`config.mk`:
```
export PLATFORM = ihp-sg13g2
export DESIGN_NAME = adc_capture_writer
export DESIGN_NICKNAME = d
export VERILOG_FILES = /design/src/rtl/adc_capture_writer.sv
export SDC_FILE = /design/constraint.sdc
export NUM_CORES = 1
export LEC_CHECK = 0
export BUFFER_PORTS_ARGS = -buffer_cell sg13g2_buf_2
export CORE_ASPECT_RATIO = 0.5
export CORE_MARGIN = 22
export CORE_UTILIZATION = 54
export DETAILED_ROUTE_END_ITERATION = 7
export PLACE_DENSITY = 0.82
export SLEW_MARGIN = 10
export SYNTH_ARGS = -nofsm -noshare
export SYNTH_HDL_FRONTEND = slang
export SYNTH_SLANG_ARGS = --single-unit
```
`constraint.sdc`:
```
create_clock -name clk_i -period 1.6 [get_ports clk_i]
set_input_delay 0.32 -clock clk_i [delete_from_list [all_inputs] [get_ports clk_i]]
set_output_delay 0.32 -clock clk_i [all_outputs]
set_load 0.1 [all_outputs]
```
`src/rtl/adc_capture_writer.sv`:
```
// Captures a triggered, decimated ADC burst and writes tagged 32-bit words into the meas or offs RAM.
// Latency: a kept sample in cycle N appears as a RAM write (we/adr/dat) in cycle N+1; done_o follows the last write by one cycle.
// Backpressure: none; the ADC stream and RAM write port are never stalled, and samples outside CAPTURE are dropped.
module adc_capture_writer #(
    parameter int g_adc_width  = 16,
    parameter int g_depth_log2 = 12
) (
    input  logic                    clk_i,
    input  logic                    rst_n_i,
    input  logic                    start_i,
    input  logic                    abort_i,
    input  logic                    trig_i,
    input  logic                    target_i,
    input  logic [7:0]              decim_i,
    input  logic [12:0]             nsamples_i,
    input  logic [1:0]              cal_sel_i,
    input  logic                    adc_valid_i,
    input  logic [g_adc_width-1:0]  adc_data_i,
    output logic [g_depth_log2-1:0] adc_meas_adr_o,
    output logic                    adc_meas_data_we_o,
    output logic [31:0]             adc_meas_data_dat_o,
    output logic [g_depth_log2-1:0] adc_offs_adr_o,
    output logic                    adc_offs_data_we_o,
    output logic [31:0]             adc_offs_data_dat_o,
    output logic                    busy_o,
    output logic                    armed_o,
    output logic                    done_o,
    output logic [12:0]             count_o
);

    localparam logic [12:0] c_depth = 13'(2 ** g_depth_log2);

    typedef enum logic [1:0] {
        S_IDLE,
        S_ARMED,
        S_CAPTURE,
        S_DONE
    } state_t;

    state_t                  state_q, state_d;
    logic                    target_q, target_d;
    logic [7:0]              decim_q, decim_d;
    logic [12:0]             nsamples_q, nsamples_d;
    logic [7:0]              dec_q, dec_d;
    logic [12:0]             count_q, count_d;
    logic [7:0]              run_q, run_d;
    logic                    meas_we_q, meas_we_d;
    logic                    offs_we_q, offs_we_d;
    logic [g_depth_log2-1:0] adr_q, adr_d;
    logic [31:0]             dat_q, dat_d;
    logic                    busy_q, busy_d;
    logic                    armed_q, armed_d;
    logic                    done_q, done_d;

    logic                    keep;
    logic [12:0]             ns_clamped;
    logic [15:0]             sample_sext;

    // Next-state, decimation, write-path and status computation; abort overrides everything.
    always_comb begin
        state_d     = state_q;
        target_d    = target_q;
        decim_d     = decim_q;
        nsamples_d  = nsamples_q;
        dec_d       = dec_q;
        count_d     = count_q;
        run_d       = run_q;
        meas_we_d   = 1'b0;
        offs_we_d   = 1'b0;
        adr_d       = adr_q;
        dat_d       = dat_q;
        done_d      = 1'b0;
        keep        = 1'b0;
        ns_clamped  = (nsamples_i > c_depth) ? c_depth : nsamples_i;
        sample_sext = 16'($signed(adc_data_i));

        if (abort_i) begin
            state_d = S_IDLE;
        end else begin
            case (state_q)
                S_IDLE: begin
                    if (start_i) begin
                        target_d   = target_i;
                        decim_d    = decim_i;
                        nsamples_d = ns_clamped;
                        count_d    = 13'd0;
                        dec_d      = 8'd0;
                        state_d    = (ns_clamped == 13'd0) ? S_DONE : S_ARMED;
                    end
                end
                S_ARMED: begin
                    if (trig_i) begin
                        state_d = S_CAPTURE;
                    end
                end
                S_CAPTURE: begin
                    if (adc_valid_i) begin
                        if (dec_q == 8'd0) begin
                            keep  = 1'b1;
                            dec_d = decim_q;
                        end else begin
                            dec_d = dec_q - 8'd1;
                        end
                    end
                end
                S_DONE: begin
                    state_d = S_IDLE;
                    done_d  = 1'b1;
                    run_d   = run_q + 8'd1;
                end
                default: state_d = S_IDLE;
            endcase

            // The address is the pre-increment count, so the first word lands at 0.
            if (keep) begin
                meas_we_d = ~target_q;
                offs_we_d = target_q;
                adr_d     = count_q[g_depth_log2-1:0];
                dat_d     = {run_q, 6'b0, cal_sel_i, sample_sext};
                count_d   = count_q + 13'd1;
                if (count_q + 13'd1 == nsamples_q) begin
                    state_d = S_DONE;
                end
            end
        end

        busy_d  = (state_d == S_ARMED) || (state_d == S_CAPTURE);
        armed_d = (state_d == S_ARMED);
    end

    // State, configuration and registered outputs with synchronous active-low reset.
    always_ff @(posedge clk_i) begin
        if (!rst_n_i) begin
            state_q    <= S_IDLE;
            target_q   <= 1'b0;
            decim_q    <= 8'd0;
            nsamples_q <= 13'd0;
            dec_q      <= 8'd0;
            count_q    <= 13'd0;
            run_q      <= 8'd0;
            meas_we_q  <= 1'b0;
            offs_we_q  <= 1'b0;
            adr_q      <= '0;
            dat_q      <= 32'd0;
            busy_q     <= 1'b0;
            armed_q    <= 1'b0;
            done_q     <= 1'b0;
        end else begin
            state_q    <= state_d;
            target_q   <= target_d;
            decim_q    <= decim_d;
            nsamples_q <= nsamples_d;
            dec_q      <= dec_d;
            count_q    <= count_d;
            run_q      <= run_d;
            meas_we_q  <= meas_we_d;
            offs_we_q  <= offs_we_d;
            adr_q      <= adr_d;
            dat_q      <= dat_d;
            busy_q     <= busy_d;
            armed_q    <= armed_d;
            done_q     <= done_d;
        end
    end

    assign adc_meas_adr_o      = adr_q;
    assign adc_meas_data_we_o  = meas_we_q;
    assign adc_meas_data_dat_o = dat_q;
    assign adc_offs_adr_o      = adr_q;
    assign adc_offs_data_we_o  = offs_we_q;
    assign adc_offs_data_dat_o = dat_q;
    assign busy_o              = busy_q;
    assign armed_o             = armed_q;
    assign done_o              = done_q;
    assign count_o             = count_q;

endmodule

```
After elaboration in Yosys (flattened, before gate mapping):

Cells that the tools add are included.

* register bits after elaboration: 96
* latch bits: 0
* RAM bits: 0
* memory bits (read-only): 0
* input port bits: 46
* output and inout port bits: 106
* logic and storage cells: 64
* memories kept: 0

* add/sub/neg operators: 3
* $mul: 0
* div/mod/pow operators: 0
* order comparisons: 1
* equal/unequal tests: 8
* shifts and indexed selects: 0
* muxes and demuxes: 20
* bitwise operators: 4
* reductions and logical operators: 14

Operators by type and width (number)
* $mux 13: 4
* $mux 8: 3
* $pmux 8 s2: 1
* $add 13x1->13 const B: 1
* $eq 13x13->1: 1
* $gt 13x13->1 const B: 1
* $logic_not 13->1: 1
* $mux 2: 6
* $add 8x1->8 const B: 1
* $logic_not 8->1: 1
* $sub 8x1->8 const B: 1
* $eq 2x2->1 const B: 3
* $pmux 2 s3: 1
* $reduce_and 3->1: 2
* $reduce_bool 2->1: 3
* $mux 1: 5
* $eq 2x1->1 const B: 2
* $ne 2x2->1 const B: 2
* $not 1->1: 4
* $reduce_and 2->1: 2
* $reduce_and 4->1: 1
* $reduce_or 3->1: 1
* $logic_not 2->1: 1
* $reduce_or 2->1: 1
* $logic_or 1x1->1: 1

Depth between registers and ports, before layout:

* depth in word-level cells: 11
* mapped depth: 9
* gate-level depth less buffers: 6

Worst setup path after synthesis:

OpenSTA, ideal clock, no wires.

* path type: reg2reg
* from: register count_q[6] (netlist: count_o[6])
* to: register state_q[0]
* setup time: 125 ps
* arrival: 1606 ps
* data required time: 1475 ps
* path slack: -131 ps
* stages on the path, launching flop included: 9
* buffers on the path: 2
* period minus slack after synthesis: 1731 ps
* path through: dfrbpq_1 -> buf_16 -> and4_1 -> buf_8 -> nand3_1 -> mux2_1 -> a221oi_1 -> or4_1 -> a21oi_2

* cells in the longest elaborated chain, start to end: 5

Ends and longest elaborated chain
* start, declared: line 45 `logic [12:0] count_q, count_d;`
* start signal, assigned: line 154 `count_q <= count_d;`
* $add 13x1->13: line 121 `if (count_q + 13'd1 == nsamples_q) begin`
* $eq 13x13->1: line 121
* $mux 2: line 121
* $mux 2: line 115 `if (keep) begin`
* $mux 2: line 77 `if (abort_i) begin`
* end signal, assigned: line 149 `state_q <= state_d;`
* end, declared: line 40 `state_t state_q, state_d;`

Every way passes these cells.
A chain may end at the register's enable or synchronous reset.

Worst setup path after layout:

* from: register count_q[5] (netlist: count_o[5])
* to: register state_q[0]

The elaborated chain is that of the path after synthesis.

==> impl_metrics.toml <==
[floorplanning]
dieArea_um2 = 31800
taps = 0
die_h_um = 138
io_pins = 152
start_util = 0.558
num_rows = 24
die_x_um = 231
core-area_um2 = 16900

[run_status]
violations = "max-fanout violations"
run_status = "finished, violations left"

[setup_path]
crit_arrival_ns = 1.65
endpoint_kind = "flop"
r2r-start = "count_o[5]"
worstPathRequired_ns = 1.78
path_max_fanout = 7
startpoint = "count_o[5]"
critical_path_class = "reg2reg"
start_kind = "flop"

[clocking]
cts_buffer_depth = 2
insertion_delay_ns = 0.30
path_clk_slew_ns = 0.03
cts_tree = "built"
h-tree-depth = 4
clkSinkCount = 96
cts_buffers = 17
clockRootBuffer = "buf_8"

[placed_design]
dp_cells = 812
port_buffers = 139
hpwl_mm = 16.6
gp_congestion = 0.547

[detailed_routing]
wl_per_cell_um = 24.3
drt_iter0_drc = 258
vias_per_cell = 5.33
routed_wl_mm = 20.5
first_pass_iters = 4
drc_errors = 0
via_count = 4498
ant_nets = 0

[sta]
drv_fanout = 1
hold_viol_final = 0
rsz0062_at_grt = "no"
setup_viol = 0
min_period_ns = 1.47
drv_slew = 0
timing.fmax_mhz = 681
setup_tns_ns = 0
skew_ns = 0.00377
relSlewSlack = 0.858
tightest_slew_ns = 0.357
period_share = 0.918

[global_routing]
grtUsagemetal2 = 0.222
metal3_usage = 0.131
top_usage_layer = "Metal2"
grt_pass1_wl_mm = 31.4
grt_pass1_vias = 4537
grtUsageTotal = 0.0857
grt_max_degree = 17
use_metal4 = 0
gr-total-overflow = 0
antenna_found_initial = 0

[synthesis]
synth_seq_cells = 96
syn_area_um2 = 9450
ys.flop_type = "dfrbpq_1"
yosysWarnings = 1
synth.distinct_cells = 35
syn_inst = 603
ys_seq_area_frac = 0.498
syn_area_per_cell_um2 = 15.7

[layout]
area_growth_syn_to_layout_pct = 27.1
instances_no_fill = 844
layout.nets = 877
num-fill-cells = 784
utilization = 0.709
drive_gt1_frac = 0.217
diodes = 0

[job]
cap_viol_max_count = 0

[hold_path]
min-delay-start = "adc_data_i[8]"
hp-class = "in2reg"

[pwr]
ir_drop_uv = 10800
power_density_nw_per_um2 = 493
total_power_mw = 5.92
power_leakage_nw = 385
==> logic make-up (layout without fill, tap and decap cells) <==
| group | Yosys count | in the layout | share of synthesized area |
|---|---|---|---|
| AND/OR/NAND/NOR | 246 | 246 | 0.221 |
| buffers and inverters | 116 | 251 | 0.108 |
| AO/OA/AOI/OAI | 108 | 108 | 0.112 |
| flip-flops | 96 | 96 | 0.498 |
| XOR/XNOR | 22 | 22 | 0.0338 |
| multiplexers | 13 | 13 | 0.0250 |
| other | 2 | 108 | 0.00154 |
==> cell usage after synthesis (all sizes together) (8+ instances only) <==
master / number / area, µm²
o21ai: 16 / 145
nor2: 59 / 435
xor2: 9 / 131
nor3: 24 / 218
nand2: 90 / 653
xnor2: 13 / 189
nor2b: 10 / 90.7
a21oi: 64 / 586
mux2: 13 / 236
inv: 20 / 109
dfrbpq: 96 / 4700
and2: 17 / 154
buf: 96 / 914
nand4: 8 / 87.1
a22oi: 18 / 195
==> sequential cells by signal, summed over array words and instances (netlist names) <==
signal and count:
adc_meas_data_dat_o 26, count_o 13, nsamples_q 13, adc_meas_adr_o 12
dec_q 8, decim_q 8, run_q 8, state_q 2
adc_meas_data_we_o 1, adc_offs_data_we_o 1, armed_o 1, busy_o 1
done_o 1, target_q 1
==> per-stage QoR <==
stage / worst slack [ns] / hold slack, ns / instance area (µm²)
detailed placement: 0.0600 / 0.272 / 11100
global route: 0.00453 / 0.177 / 12000
CTS: 0.110 / 0.172 / 12000
finish: 0.132 / 0.191 / 12000
floorplan: 0.000406 / 0.249 / 10200
global placement: 0.179 / 0.270 / 11100
==> layout by cell type, fill, tap and decap left out, types with 7 or more instances in the layout <==
cell type,count
nor2b_1,10
nand2b_1,7
a21oi_1,63
xnor2_1,13
xor2_1,9
inv_1,20
and2_1,17
buf_2,145
nand2_1,89
dfrbpq_1,90
nand4_1,8
tiehi,96
and3_1,7
mux2_1,13
a22oi_1,18
buf_1,61
tielo,12
buf_8,8
o21ai_1,16
nor2_1,57
buf_16,16
nor3_1,24
==> power by group <==
part	internal [mW]	switching, mW
sequential	3.28	0.0127
clock	1.60	0.750
combinational	0.0878	0.190
==> routing by layer <==
metal | share of wire | up-vias | wire [µm]
Metal4 | 0.028 | 0 | 566
Metal5 | 0 | - | 0
Metal1 | - | 2392 | -
Metal3 | 0.42 | 108 | 8680
Metal2 | 0.55 | 1998 | 11300
==> area by class of cell <==
class / instances / area (µm²) / area share
multi-input cells: 389 / 3710 / 0.309
repair buffers: 199 / 1830 / 0.152
inverters: 20 / 109 / 0.00907
clock buffers: 32 / 858 / 0.0715
flip-flops and latches: 96 / 4710 / 0.393
tie cells: 108 / 784 / 0.0653
==> path summary, 6_finish.rpt <==
path,to,slack (ns),cells past startpoint
worst max-delay path,state_q[0],0.13,6
worst min-delay path,adc_meas_data_dat_o[8],0.19,3
worst max register to register,state_q[0],0.13,6
worst min register to register,adc_meas_data_we_o,0.28,1
==> worst max-delay path, stage by stage (launching register included) <==
cell	delay [ns]
dfrbpq_2	0.22
and4_1	0.25
nand3_1	0.25
mux2_1	0.19
a221oi_1	0.23
or4_1	0.16
a21oi_2	0.05
==> what timing repair did <==
item,in CTS,in global routing
setup buffers,0,0
endpoints found under the setup margin,0,1
hold buffers,0,0
gates resized for setup,0,1
Note: power is estimated with default switching activity, not from simulation.
